The PDK used here is ASAP7 with modified .lib files: the timing, capacitance and power values were changed, while the .lef, .gds and wire RC files are unchanged. All results below are for the modified .lib, and differ from what the original PDK gives.

**src/rtl/c2h_pkg.sv**
```systemverilog
// c2h_pkg: shared widths, beat bundle and helpers for the C2H packetizer.
package c2h_pkg;

  localparam int C_TDATA_W = 64;
  localparam int C_TKEEP_W = 8;

  localparam logic [C_TKEEP_W-1:0] C_KEEP_FULL = 8'hFF;

  typedef struct packed {
    logic [C_TDATA_W-1:0] data;
    logic [C_TKEEP_W-1:0] keep;
    logic                 last;
  } c2h_beat_t;

  // Ceiling log2 with a floor of 1 so a counter never collapses to 0 bits.
  function automatic int clog2(input int unsigned v);
    int r;
    r = 1;
    while ((32'd1 << r) < v) r++;
    return r;
  endfunction

endpackage

```
**src/rtl/c2h_out_slice.sv**
```systemverilog
// c2h_out_slice: output register O driving m_axis, with the
// tlast-handshake pulse used for packet counting.
module c2h_out_slice
  import c2h_pkg::*;
(
  input  logic      i_clk,
  input  logic      i_rst_n,
  input  logic      i_load,
  input  c2h_beat_t i_beat,
  input  logic      i_ready,
  output logic      o_valid,
  output c2h_beat_t o_beat,
  output logic      o_free,
  output logic      o_last_hs
);

  logic      r_valid;
  c2h_beat_t r_beat;

  always_ff @(posedge i_clk) begin
    if (!i_rst_n) begin
      r_valid <= 1'b0;
      r_beat  <= '0;
    end else if (i_load) begin
      r_valid <= 1'b1;
      r_beat  <= i_beat;
    end else if (i_ready) begin
      r_valid <= 1'b0;
    end
  end

  assign o_free    = !r_valid || i_ready;
  assign o_last_hs = r_valid && i_ready && r_beat.last;
  assign o_valid   = r_valid;
  assign o_beat    = r_beat;

endmodule

```
**src/rtl/c2h_packetizer.sv**
```systemverilog
// c2h_packetizer: frames the NWRITE C2H beat stream with tlast for XDMA.
// Optional idle flush of a held beat: define C2H_IDLE_FLUSH_EN.
module c2h_packetizer
  import c2h_pkg::*;
#(
  parameter int C_CNT_WIDTH    = 16,
  parameter int C_IDLE_TIMEOUT = 1024,
  parameter int C_PKTCNT_WIDTH = 32
) (
  input  logic                      aclk,
  input  logic                      aresetn,
  input  logic [C_CNT_WIDTH-1:0]    pkt_beats,
  input  logic                      flush,
  input  logic                      s_axis_tvalid,
  output logic                      s_axis_tready,
  input  logic [C_TDATA_W-1:0]      s_axis_tdata,
  input  logic [C_TKEEP_W-1:0]      s_axis_tkeep,
  input  logic                      s_axis_tlast,
  output logic                      m_axis_tvalid,
  input  logic                      m_axis_tready,
  output logic [C_TDATA_W-1:0]      m_axis_tdata,
  output logic [C_TKEEP_W-1:0]      m_axis_tkeep,
  output logic                      m_axis_tlast,
  output logic [C_PKTCNT_WIDTH-1:0] pkt_count,
  output logic                      busy
);

  logic                      r_en;
  logic                      r_h_valid;
  c2h_beat_t                 r_h;
  logic [C_CNT_WIDTH-1:0]    r_beat_cnt;
  logic [C_CNT_WIDTH-1:0]    r_len;
  logic [C_PKTCNT_WIDTH-1:0] r_pkt_count;

  logic                      w_o_valid;
  logic                      w_o_free;
  logic                      w_last_hs;
  c2h_beat_t                 w_o_beat;
  c2h_beat_t                 w_in_beat;
  logic                      w_accept;
  logic                      w_h_move;
  logic                      w_flush;
  logic                      w_idle_hit;
  logic                      w_last_in;
  logic                      w_h_flush;
  logic [C_CNT_WIDTH-1:0]    w_len_in;
  logic [C_CNT_WIDTH-1:0]    w_len;
  logic [C_CNT_WIDTH:0]      w_cnt_nxt;

  // r_en keeps tready low for the first cycle out of reset.
  assign s_axis_tready = r_en && (!r_h_valid || w_o_free);
  assign w_accept  = s_axis_tvalid && s_axis_tready;
  assign w_h_move  = r_h_valid && w_o_free && (r_h.last || w_accept);
  assign w_flush   = flush || w_idle_hit;
  assign w_h_flush = w_flush && r_h_valid && !w_accept;

  assign w_len_in  = (pkt_beats == '0) ? C_CNT_WIDTH'(1) : pkt_beats;
  assign w_len     = (r_beat_cnt == '0) ? w_len_in : r_len;
  assign w_cnt_nxt = {1'b0, r_beat_cnt} + (C_CNT_WIDTH+1)'(1);

  assign w_last_in = (w_cnt_nxt == {1'b0, w_len})
                  || (s_axis_tkeep != C_KEEP_FULL)
                  || s_axis_tlast
                  || w_flush;

  assign w_in_beat = '{data: s_axis_tdata,
                       keep: s_axis_tkeep,
                       last: w_last_in};

  always_ff @(posedge aclk) begin
    if (!aresetn) begin
      r_en       <= 1'b0;
      r_h_valid  <= 1'b0;
      r_h        <= '0;
      r_beat_cnt <= '0;
      r_len      <= '0;
    end else begin
      r_en <= 1'b1;
      if (w_accept) begin
        r_h_valid <= 1'b1;
        r_h       <= w_in_beat;
      end else if (w_h_move) begin
        r_h_valid <= 1'b0;
      end else if (w_h_flush) begin
        r_h.last  <= 1'b1;
      end
      if (w_accept) begin
        r_beat_cnt <= w_last_in ? '0
                    : r_beat_cnt + C_CNT_WIDTH'(1);
        if (r_beat_cnt == '0) r_len <= w_len_in;
      end else if (w_h_flush) begin
        r_beat_cnt <= '0;
      end
    end
  end

`ifdef C2H_IDLE_FLUSH_EN
  localparam int C_IDLE_W = clog2(C_IDLE_TIMEOUT);

  logic [C_IDLE_W-1:0] r_idle_cnt;
  logic                w_idle_run;

  assign w_idle_run = r_h_valid && !r_h.last && !w_accept;
  assign w_idle_hit = w_idle_run
    && (r_idle_cnt == C_IDLE_W'(C_IDLE_TIMEOUT-1));

  always_ff @(posedge aclk) begin
    if (!aresetn) begin
      r_idle_cnt <= '0;
    end else if (!w_idle_run || w_flush) begin
      r_idle_cnt <= '0;
    end else begin
      r_idle_cnt <= r_idle_cnt + C_IDLE_W'(1);
    end
  end
`else
  logic w_unused_idle;
  assign w_unused_idle = (C_IDLE_TIMEOUT != 0);
  assign w_idle_hit    = 1'b0;
`endif

  c2h_out_slice u_out (
    .i_clk     (aclk),
    .i_rst_n   (aresetn),
    .i_load    (w_h_move),
    .i_beat    (r_h),
    .i_ready   (m_axis_tready),
    .o_valid   (w_o_valid),
    .o_beat    (w_o_beat),
    .o_free    (w_o_free),
    .o_last_hs (w_last_hs)
  );

  always_ff @(posedge aclk) begin
    if (!aresetn) begin
      r_pkt_count <= '0;
    end else if (w_last_hs) begin
      r_pkt_count <= r_pkt_count + C_PKTCNT_WIDTH'(1);
    end
  end

  assign m_axis_tvalid = w_o_valid;
  assign m_axis_tdata  = w_o_beat.data;
  assign m_axis_tkeep  = w_o_beat.keep;
  assign m_axis_tlast  = w_o_beat.last;
  assign pkt_count     = r_pkt_count;
  assign busy          = r_h_valid || w_o_valid;

endmodule

```
**config.mk**
```make
export PLATFORM = asap7
export DESIGN_NAME = c2h_packetizer
export DESIGN_NICKNAME = d
export VERILOG_FILES = /design/src/rtl/c2h_pkg.sv /design/src/rtl/c2h_out_slice.sv /design/src/rtl/c2h_packetizer.sv
export SDC_FILE = /design/constraint.sdc
export NUM_CORES = 1
export LEC_CHECK = 0
export ABC_CLOCK_PERIOD_IN_PS = 680
export BC_NLDM_LIB_FILES = /design/modified/asap7sc7p5t_AO_RVT_FF_nldm_211120.lib /design/modified/asap7sc7p5t_INVBUF_RVT_FF_nldm_220122.lib /design/modified/asap7sc7p5t_OA_RVT_FF_nldm_211120.lib /design/modified/asap7sc7p5t_SIMPLE_RVT_FF_nldm_211120.lib /design/modified/asap7sc7p5t_SEQ_RVT_FF_nldm_220123.lib
export CORE_MARGIN = 1
export CORE_UTILIZATION = 45
export CORNER = BC
export DETAILED_ROUTE_END_ITERATION = 8
export DONT_BUFFER_PORTS = 1
export SETUP_SLACK_MARGIN = 10.0
export SLEW_MARGIN = 20
export SYNTH_ARGS = -nofsm -noshare
export SYNTH_HDL_FRONTEND = slang
export SYNTH_SLANG_ARGS = --single-unit
```
**constraint.sdc**
```tcl
# times in ps, capacitances in fF
create_clock -name aclk -period 680 [get_ports aclk]
set_input_delay 136 -clock aclk [delete_from_list [all_inputs] [get_ports aclk]]
set_output_delay 136 -clock aclk [all_outputs]
set_load 2 [all_outputs]
```
**asap7_excerpts/config.mk**
```make
# Some lines of asap7/config.mk
# A value set with ?= is a default, which the design's own settings replace.
export DONT_USE_CELLS          = *x1p*_ASAP7* *xp*_ASAP7*
export DONT_USE_CELLS          += SDF* ICG*
export IO_PLACER_H             ?= M4
export IO_PLACER_V             ?= M5
export MIN_ROUTING_LAYER       ?= M2
export MIN_CLK_ROUTING_LAYER   ?= M4
export MAX_ROUTING_LAYER       ?= M7
```
**asap7_excerpts/tech.lef**
```lef
# Some lines of asap7/lef/asap7_tech_1x_201209.lef
LAYER M2
  TYPE ROUTING ;
  DIRECTION HORIZONTAL ;
  WIDTH 0.018 ;
  PITCH 0.045 0.036 ;
END M2
LAYER M3
  TYPE ROUTING ;
  DIRECTION VERTICAL ;
  PITCH 0.036 ;
  WIDTH 0.018 ;
END M3
LAYER M4
  TYPE ROUTING ;
  DIRECTION HORIZONTAL ;
  PITCH 0.048 ;
  WIDTH 0.024 ;
END M4
LAYER M5
  TYPE ROUTING ;
  DIRECTION VERTICAL ;
  PITCH 0.048 ;
  WIDTH 0.024 ;
END M5
LAYER M6
  TYPE ROUTING ;
  DIRECTION HORIZONTAL ;
  PITCH 0.064 ;
  WIDTH 0.032 ;
END M6
LAYER M7
  TYPE ROUTING ;
  DIRECTION VERTICAL ;
  PITCH 0.064 ;
  WIDTH 0.032 ;
  TYPE ROUTING ;
  DIRECTION VERTICAL ;
END M7
# Some lines of asap7/lef/asap7sc7p5t_28_R_1x_220121a.lef
SITE asap7sc7p5t
  CLASS CORE ;
  SIZE 0.054 BY 0.270 ;
END asap7sc7p5t
```
**asap7_excerpts/setRC.tcl**
```tcl
# Some lines of asap7/setRC.tcl
# Resistance in kohm and capacitance in fF, per um of wire. Final timing uses extracted values instead.
set_layer_rc -layer M2 -resistance 4.62311E-02 -capacitance 1.84542E-01
set_layer_rc -layer M3 -resistance 3.63251E-02 -capacitance 1.53955E-01
set_layer_rc -layer M4 -resistance 2.03083E-02 -capacitance 1.89434E-01
set_layer_rc -layer M5 -resistance 1.93005E-02 -capacitance 1.71593E-01
set_layer_rc -layer M6 -resistance 1.18619E-02 -capacitance 1.76146E-01
set_layer_rc -layer M7 -resistance 1.25311E-02 -capacitance 1.47030E-01
set_wire_rc -signal -resistance 3.23151E-02 -capacitance 1.73323E-01
set_wire_rc -clock -resistance 5.13971E-02 -capacitance 1.44549E-01
```
**asap7_excerpts/modified/cells.lib**
```liberty
/* modified .lib: these are not the original PDK's values */
/* Excerpt of the modified library that the flow read. Cells: for some kinds of gate, the type with
   the most instances after synthesis of the first run. It also covers part of the worst setup path
   after layout of the first run. Some of that path's arcs have their delay table, with only the
   index points near the path's slews and loads. Of an arc's conditions, only those that set its
   delay on the path are kept. Further tables are examples, with their first few index points only.
   Units and nominal conditions, the same in each file, are given once. Other cells, attributes and
   tables are omitted. */
/* /design/modified/asap7sc7p5t_AO_RVT_FF_nldm_211120.lib (modified) */
library (asap7sc7p5t_AO_RVT_FF_nldm_211120) {
  delay_model : table_lookup;
  capacitive_load_unit (1,ff);
  leakage_power_unit : "1pW";
  time_unit : "1ps";
  voltage_unit : "1V";
  nom_voltage : 0.77;
  lu_table_template (delay_template_7x7_x1) {
    variable_1 : input_net_transition;
    variable_2 : total_output_net_capacitance;
  }
  cell (AO32x1_ASAP7_75t_R) {
    area : 0.11664;
    leakage_power () {
      value : 60.787;
    }
    pin (Y) {
      direction : output;
      function : "(A1 * A2 * A3) + (B1 * B2)";
      timing () {
        related_pin : "A1";
        timing_sense : positive_unate;
        timing_type : combinational;
        cell_rise (delay_template_7x7_x1) {
          index_1 ("5, 10, 20");
          index_2 ("0.72, 1.44, 2.88");
          values ( \
            "14.3172, 16.602, 20.4942", \
            "15.4732, 17.753, 21.652", \
            "17.7974, 20.0733, 23.9784" \
          );
        }
      }
    }
    pin (A1) {
      direction : input;
      capacitance : 0.444746;
    }
    pin (A2) {
      direction : input;
      capacitance : 0.37579;
    }
    pin (A3) {
      direction : input;
      capacitance : 0.413958;
    }
    pin (B1) {
      direction : input;
      capacitance : 0.388727;
    }
    pin (B2) {
      direction : input;
      capacitance : 0.354471;
    }
  }
}
/* /design/modified/asap7sc7p5t_INVBUF_RVT_FF_nldm_220122.lib (modified) */
library (asap7sc7p5t_INVBUF_RVT_FF_nldm_211120) {
  lu_table_template (delay_template_7x7_x1) {
    variable_1 : input_net_transition;
    variable_2 : total_output_net_capacitance;
  }
  power_lut_template (power_template_7x7_x1) {
    variable_1 : input_transition_time;
    variable_2 : total_output_net_capacitance;
  }
  cell (BUFx2_ASAP7_75t_R) {
    area : 0.0729;
    leakage_power () {
      value : 73.9318;
    }
    pin (Y) {
      direction : output;
      function : "A";
      timing () {
        related_pin : "A";
        timing_sense : positive_unate;
        timing_type : combinational;
        cell_rise (delay_template_7x7_x1) {
          index_1 ("5, 10, 20");
          index_2 ("1.44, 2.88");
          values ( \
            "9.49642, 11.2079", \
            "10.6375, 12.3446", \
            "12.6597, 14.3561" \
          );
        }
      }
      internal_power () {
        related_pin : "A";
        rise_power (power_template_7x7_x1) {
          index_1 ("5, 10");
          index_2 ("1.44, 2.88, 5.76");
          values ( \
            "0.279381, 0.29213, 0.305662", \
            "0.271018, 0.28212, 0.295002" \
          );
        }
      }
    }
    pin (A) {
      direction : input;
      capacitance : 0.478945;
    }
  }
  cell (INVx1_ASAP7_75t_R) {
    area : 0.04374;
    leakage_power () {
      value : 15.9819;
    }
    pin (Y) {
      direction : output;
      function : "!A";
      timing () {
        related_pin : "A";
        timing_sense : negative_unate;
        timing_type : combinational;
        cell_fall (delay_template_7x7_x1) {
          index_1 ("5, 10");
          index_2 ("1.44, 2.88, 5.76");
          values ( \
            "4.46515, 6.81054, 11.4794", \
            "5.5557, 7.95879, 12.5822" \
          );
        }
      }
    }
    pin (A) {
      direction : input;
      capacitance : 0.492276;
    }
  }
}
/* /design/modified/asap7sc7p5t_OA_RVT_FF_nldm_211120.lib (modified) */
library (asap7sc7p5t_OA_RVT_FF_nldm_211120) {
  lu_table_template (delay_template_7x7_x1) {
    variable_1 : input_net_transition;
    variable_2 : total_output_net_capacitance;
  }
  power_lut_template (power_template_7x7_x1) {
    variable_1 : input_transition_time;
    variable_2 : total_output_net_capacitance;
  }
  cell (OA211x2_ASAP7_75t_R) {
    area : 0.11664;
    leakage_power () {
      value : 56.0337;
    }
    pin (Y) {
      direction : output;
      function : "(A1 * B * C) + (A2 * B * C)";
      timing () {
        related_pin : "A1";
        timing_sense : positive_unate;
        timing_type : combinational;
        cell_rise (delay_template_7x7_x1) {
          index_1 ("5, 10, 20");
          index_2 ("1.44, 2.88, 5.76");
          values ( \
            "15.2936, 17.5724, 21.336", \
            "16.4152, 18.6183, 22.4001", \
            "18.5746, 20.8312, 24.5987" \
          );
        }
      }
      internal_power () {
        related_pin : "C";
        when : "(!A1 * A2 * B)";
        rise_power (power_template_7x7_x1) {
          index_1 ("5, 10, 20");
          index_2 ("1.44, 2.88");
          values ( \
            "0.28057, 0.287905", \
            "0.277968, 0.285055", \
            "0.274739, 0.280726" \
          );
        }
      }
    }
    pin (A1) {
      direction : input;
      capacitance : 0.427521;
    }
    pin (A2) {
      direction : input;
      capacitance : 0.450631;
    }
    pin (B) {
      direction : input;
      capacitance : 0.345243;
    }
    pin (C) {
      direction : input;
      capacitance : 0.353336;
    }
  }
}
/* /design/modified/asap7sc7p5t_SIMPLE_RVT_FF_nldm_211120.lib (modified) */
library (asap7sc7p5t_SIMPLE_RVT_FF_nldm_250407) {
  lu_table_template (delay_template_7x7) {
    variable_1 : input_net_transition;
    variable_2 : total_output_net_capacitance;
  }
  cell (AND2x4_ASAP7_75t_R) {
    area : 0.1458;
    pin (Y) {
      direction : output;
      function : "(A * B)";
      timing () {
        related_pin : "B";
        timing_sense : positive_unate;
        timing_type : combinational;
        cell_fall (delay_template_7x7) {
          index_1 ("5, 10");
          index_2 ("2.88, 5.76");
          values ( \
            "12.2028, 14.2238", \
            "13.7038, 15.7214" \
          );
        }
      }
    }
    pin (A) {
      direction : input;
      capacitance : 1.09444;
    }
    pin (B) {
      direction : input;
      capacitance : 1.05468;
    }
  }
  cell (AND3x1_ASAP7_75t_R) {
    area : 0.08748;
    cell_leakage_power : 54.1651;
    leakage_power () {
      value : 54.1651;
    }
    pin (Y) {
      direction : output;
      function : "(A * B * C)";
    }
    pin (A) {
      direction : input;
      capacitance : 0.633722;
    }
    pin (B) {
      direction : input;
      capacitance : 0.594074;
    }
    pin (C) {
      direction : input;
      capacitance : 0.626054;
    }
  }
  cell (NAND2x1_ASAP7_75t_R) {
    area : 0.08748;
    cell_leakage_power : 40.8928;
    leakage_power () {
      value : 40.8928;
    }
    pin (Y) {
      direction : output;
      function : "(!A) + (!B)";
      timing () {
        related_pin : "A";
        timing_sense : negative_unate;
        timing_type : combinational;
        cell_rise (delay_template_7x7) {
          index_1 ("5, 10");
          index_2 ("0.72, 1.44, 2.88");
          values ( \
            "4.73051, 5.95189, 8.32607", \
            "5.73033, 6.959, 9.34935" \
          );
        }
      }
    }
    pin (A) {
      direction : input;
      capacitance : 1.06819;
    }
    pin (B) {
      direction : input;
      capacitance : 1.06974;
    }
  }
  cell (NOR2x1_ASAP7_75t_R) {
    area : 0.08748;
    cell_leakage_power : 35.7809;
    leakage_power () {
      value : 35.7809;
    }
    pin (Y) {
      direction : output;
      function : "(!A * !B)";
      timing () {
        related_pin : "A";
        timing_sense : negative_unate;
        timing_type : combinational;
        cell_rise (delay_template_7x7) {
          index_1 ("5, 10, 20");
          index_2 ("0.72, 1.44");
          values ( \
            "4.46188, 5.70414", \
            "5.26333, 6.54524", \
            "6.29585, 7.82425" \
          );
        }
      }
    }
    pin (A) {
      direction : input;
      capacitance : 0.806186;
    }
    pin (B) {
      direction : input;
      capacitance : 0.817101;
    }
  }
  cell (OR3x1_ASAP7_75t_R) {
    area : 0.08748;
    cell_leakage_power : 39.3156;
    leakage_power () {
      value : 39.3156;
    }
    pin (Y) {
      direction : output;
      function : "(A) + (B) + (C)";
    }
    pin (A) {
      direction : input;
      capacitance : 0.588326;
    }
    pin (B) {
      direction : input;
      capacitance : 0.551868;
    }
    pin (C) {
      direction : input;
      capacitance : 0.581641;
    }
  }
  cell (OR5x1_ASAP7_75t_R) {
    area : 0.11664;
    pin (Y) {
      direction : output;
      function : "(A) + (B) + (C) + (D) + (E)";
      timing () {
        related_pin : "B";
        timing_sense : positive_unate;
        timing_type : combinational;
        cell_fall (delay_template_7x7) {
          index_1 ("5, 10, 20, 40");
          index_2 ("1.44, 2.88, 5.76, 11.52");
          values ( \
            "28.9504, 33.7862, 41.7703, 55.6158", \
            "29.841, 34.6857, 42.6689, 56.5175", \
            "31.7895, 36.6209, 44.6209, 58.4742", \
            "35.6402, 40.5109, 48.5347, 62.4283" \
          );
        }
      }
    }
    pin (A) {
      direction : input;
      capacitance : 0.510606;
    }
    pin (B) {
      direction : input;
      capacitance : 0.47023;
    }
    pin (C) {
      direction : input;
      capacitance : 0.468427;
    }
    pin (D) {
      direction : input;
      capacitance : 0.468792;
    }
    pin (E) {
      direction : input;
      capacitance : 0.505484;
    }
  }
  cell (XNOR2x1_ASAP7_75t_R) {
    area : 0.17496;
    pin (Y) {
      direction : output;
      function : "(A * B) + (!A * !B)";
      timing () {
        related_pin : "B";
        timing_sense : positive_unate;
        timing_type : combinational;
        when : "A";
        cell_fall (delay_template_7x7) {
          index_1 ("10, 20, 40");
          index_2 ("0.72, 1.44, 2.88");
          values ( \
            "9.40999, 10.5369, 12.5931", \
            "11.3385, 12.4652, 14.5224", \
            "14.104, 15.2654, 17.3448" \
          );
        }
      }
    }
    pin (A) {
      direction : input;
      capacitance : 1.26092;
    }
    pin (B) {
      direction : input;
      capacitance : 1.27443;
    }
  }
  cell (XNOR2x2_ASAP7_75t_R) {
    area : 0.16038;
    cell_leakage_power : 83.3571;
    leakage_power () {
      value : 83.3571;
    }
    pin (Y) {
      direction : output;
      function : "(A * B) + (!A * !B)";
    }
    pin (A) {
      direction : input;
      capacitance : 0.81168;
    }
    pin (B) {
      direction : input;
      capacitance : 0.760755;
    }
  }
}
/* /design/modified/asap7sc7p5t_SEQ_RVT_FF_nldm_220123.lib (modified) */
library (asap7sc7p5t_SEQ_RVT_FF_nldm_220123) {
  lu_table_template (delay_template_7x7) {
    variable_1 : input_net_transition;
    variable_2 : total_output_net_capacitance;
  }
  power_lut_template (passive_power_template_7x1) {
    variable_1 : input_transition_time;
  }
  cell (DFFHQNx1_ASAP7_75t_R) {
    area : 0.2916;
    leakage_power () {
      value : 117.544;
    }
    pin (QN) {
      direction : output;
      function : "IQN";
      timing () {
        related_pin : "CLK";
        timing_sense : non_unate;
        timing_type : rising_edge;
        cell_rise (delay_template_7x7) {
          index_1 ("5, 10, 20");
          index_2 ("0.72, 1.44, 2.88");
          values ( \
            "16.8774, 18.5431, 21.2664", \
            "17.6639, 19.3097, 22.0361", \
            "18.9459, 20.6125, 23.3353" \
          );
        }
      }
    }
    pin (CLK) {
      direction : input;
      capacitance : 0.50113;
      internal_power () {
        when : "(!D * !QN)";
        fall_power (passive_power_template_7x1) {
          index_1 ("5, 10, 20");
          values ( \
            "1.10951, 1.10055, 1.09258" \
          );
        }
      }
    }
    pin (D) {
      direction : input;
      capacitance : 0.596496;
    }
    ff (IQN,IQNN) {
      clocked_on : "CLK";
      next_state : "!D";
    }
  }
}
```
The following results are with the modified .lib, not the original.
# ---- Yosys cells after proc, flatten, opt, wreduce, memory -nomap -nowiden
# Cells that the tools add are included.
dict set report op_classes {
  reduce_logical 24
  n_addsub 3
  muxes 13
  n_eq_ne 3
}
# cell count
set ops {}
lappend ops {{$mux 16} 5}
lappend ops {{$add 32x1->32 const B} 1}
lappend ops {{$logic_not 16->1} 2}
lappend ops {{$add 16x1->17 const B} 1}
lappend ops {{$eq 17x16->1} 1}
lappend ops {{$add 16x1->16 const B} 1}
lappend ops {{$logic_and 1x1->1} 8}
lappend ops {{$mux 1} 8}
lappend ops {{$ne 8x8->1 const B} 1}
lappend ops {{$logic_or 1x1->1} 7}
lappend ops {{$reduce_bool 2->1} 3}
lappend ops {{$logic_not 1->1} 3}
lappend ops {{$ne 2x2->1 const B} 1}
lappend ops {{$reduce_and 2->1} 1}
dict set report word_totals {
  output_inout_bits 108
  inputBits 94
  word_cells 55
  register_bits 213
}

# ---- Logic depth before layout (Yosys ltp)
# Gate-level depths: netlist of the first run.
dict set report depth {
  ltp_word 10
  depth_mapped 12
  ltp_nobuf 8
}

# ---- Cells and area by module
# Synthesis of the first run repeated with hierarchy kept, for this count alone.
dict set report unflattened {
  hier_cells 1310
  hier_area_um2 156.925
}
# module cells_each area_per_inst_um2 n_inst seq_area_each_um2
set modules_own_cells {}
lappend modules_own_cells {c2h_packetizer 915 109.190 1 40.532}
lappend modules_own_cells {c2h_out_slice 395 47.735 1 21.578}

# ---- Worst setup path before layout of the first run
# No wires, ideal clock.
dict set report synth_path {
  kind {input to register}
  start {input port m_axis_tready}
  end {register r_pkt_count[31] (netlist: pkt_count[31])}
  t_arrival_ps 345.7
  path_stages 10
  n_path_buf 2
  setup_slack_ps 326.8
  setup_ps 7.4
  required_time_ps 672.6
  cell_sequence {INVx1 -> OR5x1 -> OR5x1 -> BUFx3 -> OR5x1 -> OR5x1 -> BUFx3 -> OR5x1 -> XNOR2x1 -> AND2x4}
}
dict set report synth_between {
  elab_chain_cells 2
}
# item line_no
set synth_lines {}
lappend synth_lines {{start, declared} c2h_packetizer.sv:20} ;# input logic m_axis_tready,
lappend synth_lines {{$logic_and 1x1->1 (2 in series)} c2h_out_slice.sv:33} ;# assign o_last_hs = r_valid && i_ready && r_beat.last;
lappend synth_lines {{end signal, assigned} c2h_packetizer.sv:138} ;# r_pkt_count <= r_pkt_count + C_PKTCNT_WIDTH'(1);
lappend synth_lines {{end, declared} c2h_packetizer.sv:33} ;# logic [C_PKTCNT_WIDTH-1:0] r_pkt_count;
# No other way between the ends.
# A chain may end at the register's enable or synchronous reset.

# ---- Worst setup path in the final report of the first run
# Ends and elaborated chain as after synthesis.

# ---- Cells and area after synthesis of the first run, for the excerpt's cell types
# cell count area_um2
set synth_cell_usage {}
lappend synth_cell_usage {BUFx2 232 16.913}
lappend synth_cell_usage {DFFHQNx1 213 62.111}
lappend synth_cell_usage {NAND2x1 177 15.484}
lappend synth_cell_usage {OA211x2 158 18.429}
lappend synth_cell_usage {INVx1 138 6.036}
lappend synth_cell_usage {XNOR2x2 30 4.811}
lappend synth_cell_usage {AND3x1 28 2.449}
lappend synth_cell_usage {OR3x1 25 2.187}
lappend synth_cell_usage {NOR2x1 13 1.137}
lappend synth_cell_usage {OR5x1 10 1.166}
lappend synth_cell_usage {AO32x1 9 1.050}
lappend synth_cell_usage {XNOR2x1 1 0.175}
lappend synth_cell_usage {AND2x4 1 0.146}
lappend synth_cell_usage {{types not in the excerpt (20)} 150 16.971}
lappend synth_cell_usage {total 1185 149.066}

# ---- Slew, load and delay along the final worst setup path of the first run
# Loads are pin plus wire capacitance. Wire resistance can move a delay away from a plain table lookup.
dict set report layout_launch {
  kind {input to register}
  port_arrival_ps 136.0
}
# cell arc edge_in_out input_wire_delay_ps in_slew_ps fanout load_fF cell_delay_ps
set layout_arcs {}
lappend layout_arcs {INVx1 A->Y rise->fall 0.4 1.4 3 2.29 4.9}
lappend layout_arcs {OR5x1 B->Y fall->fall 0.3 9.1 5 3.75 36.6}
lappend layout_arcs {OR5x1 E->Y fall->fall 0.6 26.6 9 6.29 49.1}
lappend layout_arcs {OR5x1 B->Y fall->fall 0.5 38.5 2 1.51 35.6}
lappend layout_arcs {OR5x1 E->Y fall->fall 0.1 15.2 8 6.50 48.2}
lappend layout_arcs {OR5x1 E->Y fall->fall 1.0 39.6 2 2.01 38.8}
lappend layout_arcs {XNOR2x1 B->Y fall->fall 0.1 17.7 1 1.14 11.5}
lappend layout_arcs {AND2x4 B->Y fall->fall 0.1 7.4 1 0.72 11.4}
dict set report layout_capture {
  t_arrival_ps 375.4
  required_time_ps 726.2
  setup_slack_ps 350.8
}

The following results are with the modified .lib, not the original.
==> results_dict.tcl, run 1 <==
set metrics [dict create \
    fin_tns_setup_ps 0 \
    cp.required_ps 726 \
    synthCells 1185 \
    fin_ws_ps 351 \
    ys_warn_count 1 \
    cts.path.max_buffers 3 \
    failed_checks "slew limit" \
    via_count 8617 \
    critPathKind "in2reg" \
    die_area_um2 408 \
    arrival_ps 375 \
    slew_viol_final 25 \
    end_kind "flip-flop" \
    grt_pass1_wl_mm 4.03 \
    gr-total-overflow 0 \
    drt_iter0_drc 235 \
    cp_slowest_cell "OR5x1" \
    synth_cell_types 33 \
    fin_crit_ps 329 \
    cap_violations 0 \
    slew_headroom_pct -3.53 \
    worstPathMaxFanout 9 \
    postSynthAreaPerCell_um2 0.126 \
    coreArea_um2 328 \
    power.leakage_uw 0.0604 \
    num_antenna_cells 0 \
    grt_max_degree 208 \
    initial_core_util_pct 45.4 \
    layout_worst_path_cycle_share_pct 48.4 \
    ctsHoldBuffers 0 \
    setup_viol 0 \
    cts_root_buffer "BUFx4" \
    routed_wl_mm 2.64 \
    fmax_ghz 3.04 \
    drive_gt1_share_pct 29.5 \
    fill_cells 1560 \
    clkSlewWorstSetupHoldPaths_ps 8 \
    ctsResizeCount 0 \
    pre_cts_slack_ps 302 \
    hp-class "reg2reg" \
    grt_setup_unrepaired "no" \
    worst_pin_slew_ps 331 \
    synth_async_sr_flop_share_pct 0 \
    ys_ff_latch 213 \
    cts_setup_buffers 0 \
    grt_usage_pct 7.54 \
    place.gp.congestion 0.562 \
    ios 202 \
    portBuffers 0 \
    route.detailed.drc 0 \
    die_w_um 20.2 \
    hold_violations 0 \
    path_cells "INVx1 > OR5x1 > OR5x1 > OR5x1 > OR5x1 > OR5x1 > XNOR2x1 > AND2x4" \
    timing.critical_path.mode_cell "OR5x1" \
    htreeDepth 1 \
    power.density_nw_per_um2 8970 \
    syn_nets 1279 \
    cts.sinks 213 \
    synthesis.area_um2 149 \
    clock-skew-final_ps 6.73 \
    cts-buffers-inserted 29 \
    nNetsFinal 1079 \
    vdd_drop_max_mv 2.01 \
    worst_hold_slack_ps 21.5 \
    rows 67 \
    tritoncts "done" \
    clock_latency_ps 54 \
    first_pass_iters 4 \
    via_per_inst 7.55 \
    detail_route.wl_per_cell_um 2.31 \
    ys_seq_area_share_pct 41.7 \
    grt_pass1_vias 7596 \
    dieHeight_um 20.2 \
    post-dp-hpwl_mm 1.73 \
    status "complete, but fails checks" \
    ys_dominant_reg_cell "DFFHQNx1" \
    max_stage_delay_ps 49 \
    drtAntennaViolNets 0 \
    startpoint_type "input pin" \
    area_growth_syn_to_layout_pct -4.04 \
]
==> final timing paths <==
kind / from / end / slack (ps) / depth (start not counted)
worst max register to register: u_out.o_valid / pkt_count[31] / 396 / 8
worst max-delay path: m_axis_tready / pkt_count[31] / 351 / 8
worst min-delay path: r_beat_cnt[4] / r_beat_cnt[4] / 22 / 1
worst min register to register: r_beat_cnt[4] / r_beat_cnt[4] / 22 / 1
==> report_power, final <==
group / switching (uW) / internal (uW)
sequential: 13.0 / 773
clock: 170 / 239
combinational: 40.4 / 47.5
==> stage by stage <==
stage / area (um2) / utilization [%] / power [uW] / instances
floorplan: 149 / - / 914 / 1185
global placement: 136 / 41.5 / 887 / 1087
detailed placement: 136 / 41.5 / 887 / 1087
CTS: 143 / 43.5 / 1290 / 1140
global route: 143 / 43.6 / 1310 / 1141
finish: 143 / 43.6 / 1280 / 1141
==> logic make-up (layout without fill, tap and decap cells) <==
| family | after synthesis | in the layout | synth area share, % |
|---|---|---|---|
| AOI/OAI and AO/OA | 226 | 226 | 18.0 |
| xor gates and xnor gates | 37 | 37 | 3.99 |
| buffers and inverters | 372 | 194 | 15.5 |
| and+or+nand+nor | 337 | 337 | 20.9 |
| DFF | 213 | 213 | 41.7 |
==> cell type report <==
| class | count | area [um2] | area share [%] |
|---|---|---|---|
| Timing Repair Buffer | 3 | 0.612 | 0.428 |
| Tap cell | 134 | 3.91 | 2.73 |
| Inverter | 138 | 6.04 | 4.22 |
| Clock buffer | 29 | 4.86 | 3.39 |
| Multi-Input combinational cell | 600 | 63.9 | 44.7 |
| Clock inverter | 24 | 1.63 | 1.14 |
| Sequential cell | 213 | 62.1 | 43.4 |
==> critical path, delay by kind of cell <==
family                 cells  cell delay [ps]
AND/OR/NAND/NOR            6              220
buffers and inverters      1                5
XOR/XNOR                   1               12
==> sequential cells by signal (all words and copies together), names as in the netlist <==
signal         flops
r_beat_cnt        16
r_h_valid          1
r_h               73
u_out.o_beat      73
u_out.o_valid      1
r_en               1
r_len             16
pkt_count         32
==> cells in the final DEF (no fill, tap or decap), types with 6 or more instances in the layout <==
cell      netlist  final
AND2x2         23     23
AND3x1         28     28
AND4x1         19     19
AO21x1          9      9
AO32x1          9      9
AOI211x1        6      6
BUFx8           0     26
DFFHQNx1      213    213
INVx1         138    146
INVx2           0     10
NAND2x1       177    176
NOR2x1         13     13
OA211x2       158    158
OA21x2         10     10
OAI21x1        21     21
OAI22x1         7      7
OR2x2          17     17
OR3x1          25     25
OR4x1          14     14
OR5x1          10     10
XNOR2x2        30     30
XOR2x2          6      6
==> synth_stat cells, types with 2 or more instances <==
library cell / instances / area (um2)
BUFx2: 232 / 16.9
DFFHQNx1: 213 / 62.1
NAND2x1: 177 / 15.5
OA211x2: 158 / 18.4
INVx1: 138 / 6.04
XNOR2x2: 30 / 4.81
AND3x1: 28 / 2.45
OR3x1: 25 / 2.19
AND2x2: 23 / 2.01
OAI21x1: 21 / 2.45
AND4x1: 19 / 1.94
OR2x2: 17 / 1.49
OR4x1: 14 / 1.43
NOR2x1: 13 / 1.14
OA21x2: 10 / 1.02
OR5x1: 10 / 1.17
AO21x1: 9 / 0.787
AO32x1: 9 / 1.05
OAI22x1: 7 / 1.02
AOI211x1: 6 / 1.05
XOR2x2: 6 / 0.962
NAND3x1: 4 / 0.642
NOR3x1: 3 / 0.481
AND5x1: 2 / 0.233
AOI21x1: 2 / 0.233
BUFx3: 2 / 0.175
==> metal layers <==
layer / share of wire [%] / wire (um) / track usage, %
M4: 9.7 / 256 / 2.48
M6: 0 / 0 / 0
M3: 43 / 1140 / 13.8
M2: 39 / 1040 / 17.6
M5: 7.8 / 206 / 3.31
M7: 0 / 0 / 0
No activity file was read; power rests on OpenSTA's default activity.
==> run 2, diff against run 1 <==
ABC_AREA = 1   (was unset)
ABC_CLOCK_PERIOD_IN_PS = 290   (was 680)
clock period = 290 ps   (was 680 ps; I/O delays follow)
The following results are with the modified .lib, not the original.
==> results_dict.tcl, run 2 <==
set metrics [dict create \
    cp.required_ps 337 \
    clock_latency_ps 54 \
    ctsResizeCount 0 \
    max_stage_delay_ps 76 \
    syn_nets 1340 \
    route.detailed.drc 0 \
    slew_viol_final 45 \
    ys_ff_latch 213 \
    drt_iter0_drc 154 \
    combPwrFrac_pct 8.9 \
    die_w_um 20.6 \
    sw_frac_of_total_pct 17.7 \
    internal-power_uw 2520 \
    num_antenna_cells 0 \
    initial_core_util_pct 45.8 \
    clock-skew-final_ps 6.00 \
    slew_headroom_pct -9.37 \
    worst_pin_slew_ps 350 \
    worstPathMaxFanout 143 \
    cts_root_buffer "BUFx4" \
    hp-class "in2reg" \
    layout_commonest_cell "INVx1" \
    power.density_nw_per_um2 19200 \
    clkSlewWorstSetupHoldPaths_ps 9 \
    portBuffers 0 \
    ios 202 \
    holdPathEnd "r_len[14]" \
    place.gp.congestion 0.554 \
    startpoint "aresetn" \
    cts-buffers-inserted 29 \
    status "complete, but fails checks" \
    utilization_pct 46.6 \
    r2r-start "r_beat_cnt[0]" \
    drive_gt1_share_pct 29.5 \
    ys_warn_count 1 \
    cts.path.max_buffers 3 \
    whs_path_depth 2 \
    seqPwrFrac_pct 60.0 \
    end_kind "flip-flop" \
    postSynthAreaPerCell_um2 0.125 \
    yosysTopAreaCell "DFFHQNx1" \
    power.leakage_uw 0.0633 \
    r2r_setup_slack_ps 104 \
    fill_cells 1753 \
    ys_dominant_reg_cell "DFFHQNx1" \
    power_switching_uw 540 \
    arrival_ps 258 \
    first_pass_iters 4 \
    reg2reg_to "r_beat_cnt[11]" \
    tritoncts "done" \
    timing.critical_path.buf_inv 1 \
    fmax_ghz 4.74 \
    fin_tns_setup_ps 0 \
    path_cells "BUFx16f > OA211x2" \
    routed_wl_mm 2.94 \
    synthCells 1246 \
    nNetsFinal 1279 \
    gr-total-overflow 0 \
    holdCritStartpoint "pkt_beats[14]" \
    cts.sinks 213 \
    via_count 9327 \
    cap_violations 0 \
    grt_setup_unrepaired "no" \
    via_per_inst 6.96 \
    synthesis.area_um2 156 \
    yosysTopAreaCellShare_pct 39.8 \
    setup_viol 0 \
    p_clk_share_pct 31.1 \
    grt_max_degree 154 \
    htreeDepth 1 \
    grt_pass1_vias 8453 \
    coreArea_um2 341 \
    fin_crit_ps 211 \
    synth_async_sr_flop_share_pct 0 \
    cp_slowest_cell "OA211x2" \
    drtAntennaViolNets 0 \
    synth_cell_types 30 \
    rows 68 \
    startpoint_type "input pin" \
    final_cell_mix "INVx1, DFFHQNx1, OA21x2, NOR2x1, NAND2x1" \
    failed_checks "slew limit" \
    place_area_um2 153 \
    ctsHoldBuffers 0 \
    fin_area_um2 159 \
    netlist_top_cells_area "DFFHQNx1, OA21x2, NOR2x1" \
    hold_violations 0 \
    area_growth_syn_to_layout_pct 1.88 \
    ys_seq_area_share_pct 39.8 \
    dieHeight_um 20.6 \
    grt_pass1_wl_mm 4.58 \
    netlist_top_cells_count "DFFHQNx1, OA21x2, INVx1, NOR2x1, NAND2x1" \
    layout_worst_path_cycle_share_pct 72.8 \
    grt_usage_pct 8.21 \
    worstRegToRegCells 15 \
    detail_route.wl_per_cell_um 2.19 \
    critPathKind "in2reg" \
    post-dp-hpwl_mm 2.02 \
    vdd_drop_max_mv 4.29 \
    yosysMostFrequentCell "DFFHQNx1" \
    cts_setup_buffers 0 \
    critPathTopFamily "compound AO/OA/AOI/OAI gates" \
    die_area_um2 425 \
]
-- run 2: kinds of logic after synthesis --
kind of cell    after synthesis  synth area share (%)
compound gates              342                  22.9
xor+xnor                     30                  3.14
flops                       213                  39.8
simple gates                352                  23.1
buf+inv                     309                  11.1
-- run 2: final cells by class --
class	count	area [um2]	area share [%]
multi-input cells	724	76.6	48.2
flip-flops and latches	213	62.1	39.1
inverters	207	9.08	5.71
clock buffers	29	4.86	3.05
well taps	136	3.97	2.49
clock inverters	22	1.20	0.752
repair buffers	10	1.17	0.734
-- run 2: power by group through the flow --
| stage | Sequential [uW] | Combinational (uW) | Clock, uW |
|---|---|---|---|
| 2_1_floorplan | 1870 | 254 | 0 |
| 3_3_place_gp | 1870 | 246 | 0 |
| 3_5_place_dp | 1870 | 246 | 0 |
| 4_1_cts | 1830 | 248 | 964 |
| 5_1_grt | 1830 | 278 | 1000 |
| 6_report | 1830 | 272 | 950 |
-- run 2: how the worst max path moves through the flow --
stage | to | slack (ps) | cells after the start
CTS | r_beat_cnt[11] | 108 | 15
global placement | r_h[0] | 101 | 9
floorplan | pkt_count[19] | 112 | 12
global route | r_beat_cnt[11] | 94 | 15
detailed placement | r_beat_cnt[11] | 100 | 11
finish | pkt_count[17] | 79 | 2
-- run 2: stage by stage --
step / power (uW) / cells / setup WS [ps] / hold WS [ps]
after global routing: 3110 / 1341 / 93.6 / 10.1
after detailed placement: 2120 / 1289 / 100 / 19.7
after floorplan: 2120 / 1246 / 112 / 18.9
after global placement: 2120 / 1289 / 101 / 19.3
after CTS: 3050 / 1340 / 108 / 12.9
final: 3060 / 1341 / 79.0 / 12.8
-- run 2: layer usage --
metal	wire, um	part of all wire, %	track usage [%]
M2	1210	41	19.9
M3	1260	43	14.7
M4	289	9.8	2.80
M5	180	6.1	3.04
M6	0	0	0
M7	0	0	0
==> run 3, diff against run 2 <==
ABC_AREA = 0   (was 1)
ABC_CLOCK_PERIOD_IN_PS = 200   (was 290)
clock period = 200 ps   (was 290 ps; I/O delays follow)
The following results are with the modified .lib, not the original.
==> results_dict.tcl, run 3 (synthesis results as in run 1) <==
set metrics [dict create \
    setup_viol 130 \
    hp-class "in2reg" \
    fin_tns_setup_ps -6982 \
    timing.critical_path.buf_inv 0 \
    sw_frac_of_total_pct 16.8 \
    worst_hold_slack_ps -0.00876 \
    power_switching_uw 729 \
    route.detailed.drc 0 \
    end_kind "flip-flop" \
    place.gp.congestion 0.544 \
    routed_wl_mm 2.79 \
    drt_iter0_drc 258 \
    post-dp-hpwl_mm 1.88 \
    power.density_nw_per_um2 27700 \
    clock_latency_ps 50 \
    final_cell_mix "DFFHQNx1, NAND2x1, OA211x2, INVx1, BUFx2" \
    pre_cts_slack_ps -37.8 \
    worst_pin_slew_ps 593 \
    die_area_um2 408 \
    tritoncts "done" \
    nNetsFinal 1253 \
    first_pass_iters 4 \
    cts.path.max_buffers 3 \
    hold_violations 1 \
    worstPathMaxFanout 205 \
    cts.sinks 213 \
    rows 67 \
    cap_violations 0 \
    coreArea_um2 328 \
    seqPwrFrac_pct 61.5 \
    layout_worst_path_cycle_share_pct 143 \
    path_cells "OA211x2" \
    drtAntennaViolNets 0 \
    vdd_drop_max_mv 7.96 \
    layout_commonest_cell "DFFHQNx1" \
    p_clk_share_pct 30.4 \
    fmax_ghz 3.49 \
    internal-power_uw 3620 \
    power.leakage_uw 0.0752 \
    critPathKind "in2reg" \
    max_stage_delay_ps 107 \
    area_growth_syn_to_layout_pct 5.32 \
    num_antenna_cells 0 \
    ios 202 \
    initial_core_util_pct 45.4 \
    via_per_inst 7.08 \
    slew_headroom_pct -85.4 \
    grt_pass1_vias 8509 \
    htreeDepth 1 \
    drive_gt1_share_pct 39.2 \
    grt_max_degree 208 \
    fin_crit_ps 286 \
    clock-skew-final_ps 2.94 \
    failed_checks "hold timing, slew limit, setup timing" \
    grt_setup_unrepaired "yes" \
    detail_route.wl_per_cell_um 2.14 \
    via_count 9255 \
    utilization_pct 47.8 \
    cts_root_buffer "BUFx4" \
    die_w_um 20.2 \
    portBuffers 0 \
    cp.required_ps 245 \
    grt_usage_pct 8.08 \
    gr-total-overflow 0 \
    arrival_ps 331 \
    cts-buffers-inserted 29 \
    cp_slowest_cell "OA211x2" \
    slew_viol_final 137 \
    status "complete, but fails checks" \
    fin_ws_ps -86.4 \
    critPathTopFamily "compound AO/OA/AOI/OAI gates" \
    combPwrFrac_pct 8.1 \
    dieHeight_um 20.2 \
    grt_pass1_wl_mm 4.36 \
    clkSlewWorstSetupHoldPaths_ps 7 \
    startpoint_type "input pin" \
]
## run 3: changes by cell type in the layout (fill, tap and decap cells not counted), moves of 34 or more
cell | previous run | this run
NAND2x1 | 111 | 176
NOR2x1 | 123 | 13
AO21x1 | 43 | 9
BUFx2 | 0 | 83
OA211x2 | 29 | 158
INVx1 | 217 | 151
NOR3x1 | 38 | 2
OA21x2 | 208 | 10
BUFx3 | 8 | 78
AOI21x1 | 45 | 2
## run 3: metal layers
layer | global-route usage (%) | vias to the layer above | share of wire (%) | wire length [um]
M3 | 15.3 | 464 | 45 | 1250
M6 | 0 | 0 | 0 | 0
M4 | 3.14 | 158 | 10 | 280
M2 | 18.6 | 4905 | 40 | 1110
M7 | 0 | - | 0 | 0
M5 | 2.65 | 0 | 5.6 | 156
M1 | - | 3728 | - | -
## run 3: power by group through the flow
stage / sequential (uW) / combinational, uW / clock (uW)
global placement: 2730 / 297 / 0
detailed placement: 2730 / 299 / 0
floorplan: 2720 / 382 / 0
global route: 2680 / 362 / 1410
finish: 2680 / 353 / 1320
CTS: 2680 / 342 / 1350
## run 3: worst register-to-register path, stage by stage, from the launching register on
cell,delay [ps]
DFFHQNx1,18
OR2x2,17
OR5x1,36
OR5x1,30
OR5x1,33
OR5x1,25
BUFx3,12
OR3x1,24
XNOR2x2,14
AND2x2,12
## run 3: layout make-up
class	instances	area, um2
clock buffer	29	4.86
clock inverter	17	0.802
fill	1644	171
inverter	138	6.04
multi-input combinational	600	64.1
sequential	213	62.1
tap	134	3.91
timing repair buffer	177	15.2
## run 3: timing repair
| action | CTS | global route |
|---|---|---|
| cloned | 1 | 0 |
| setup buffers | 7 | 6 |
| endpoints found under the hold margin | 82 | 3 |
| pin swaps | 20 | 9 |
| setup endpoints to repair | 27 | 33 |
| gates resized for setup | 9 | 0 |
| hold buffers | 81 | 2 |
## run 3: worst paths after layout
path / cells past startpoint / start / to / slack [ps]
min: 1 / aresetn / u_out.o_valid / -0.009
min reg2reg: 1 / r_len[9] / r_len[9] / 23
max: 1 / aresetn / r_h[5] / -86
max reg2reg: 9 / pkt_count[1] / pkt_count[29] / -27
## run 3: stage by stage
stage | cell area (um2) | cells | power (uW)
after detailed placement | 144 | 1165 | 3030
after global placement | 144 | 1165 | 3020
after floorplan | 149 | 1185 | 3110
final | 157 | 1308 | 4350
after CTS | 156 | 1300 | 4370
after global routing | 157 | 1308 | 4440
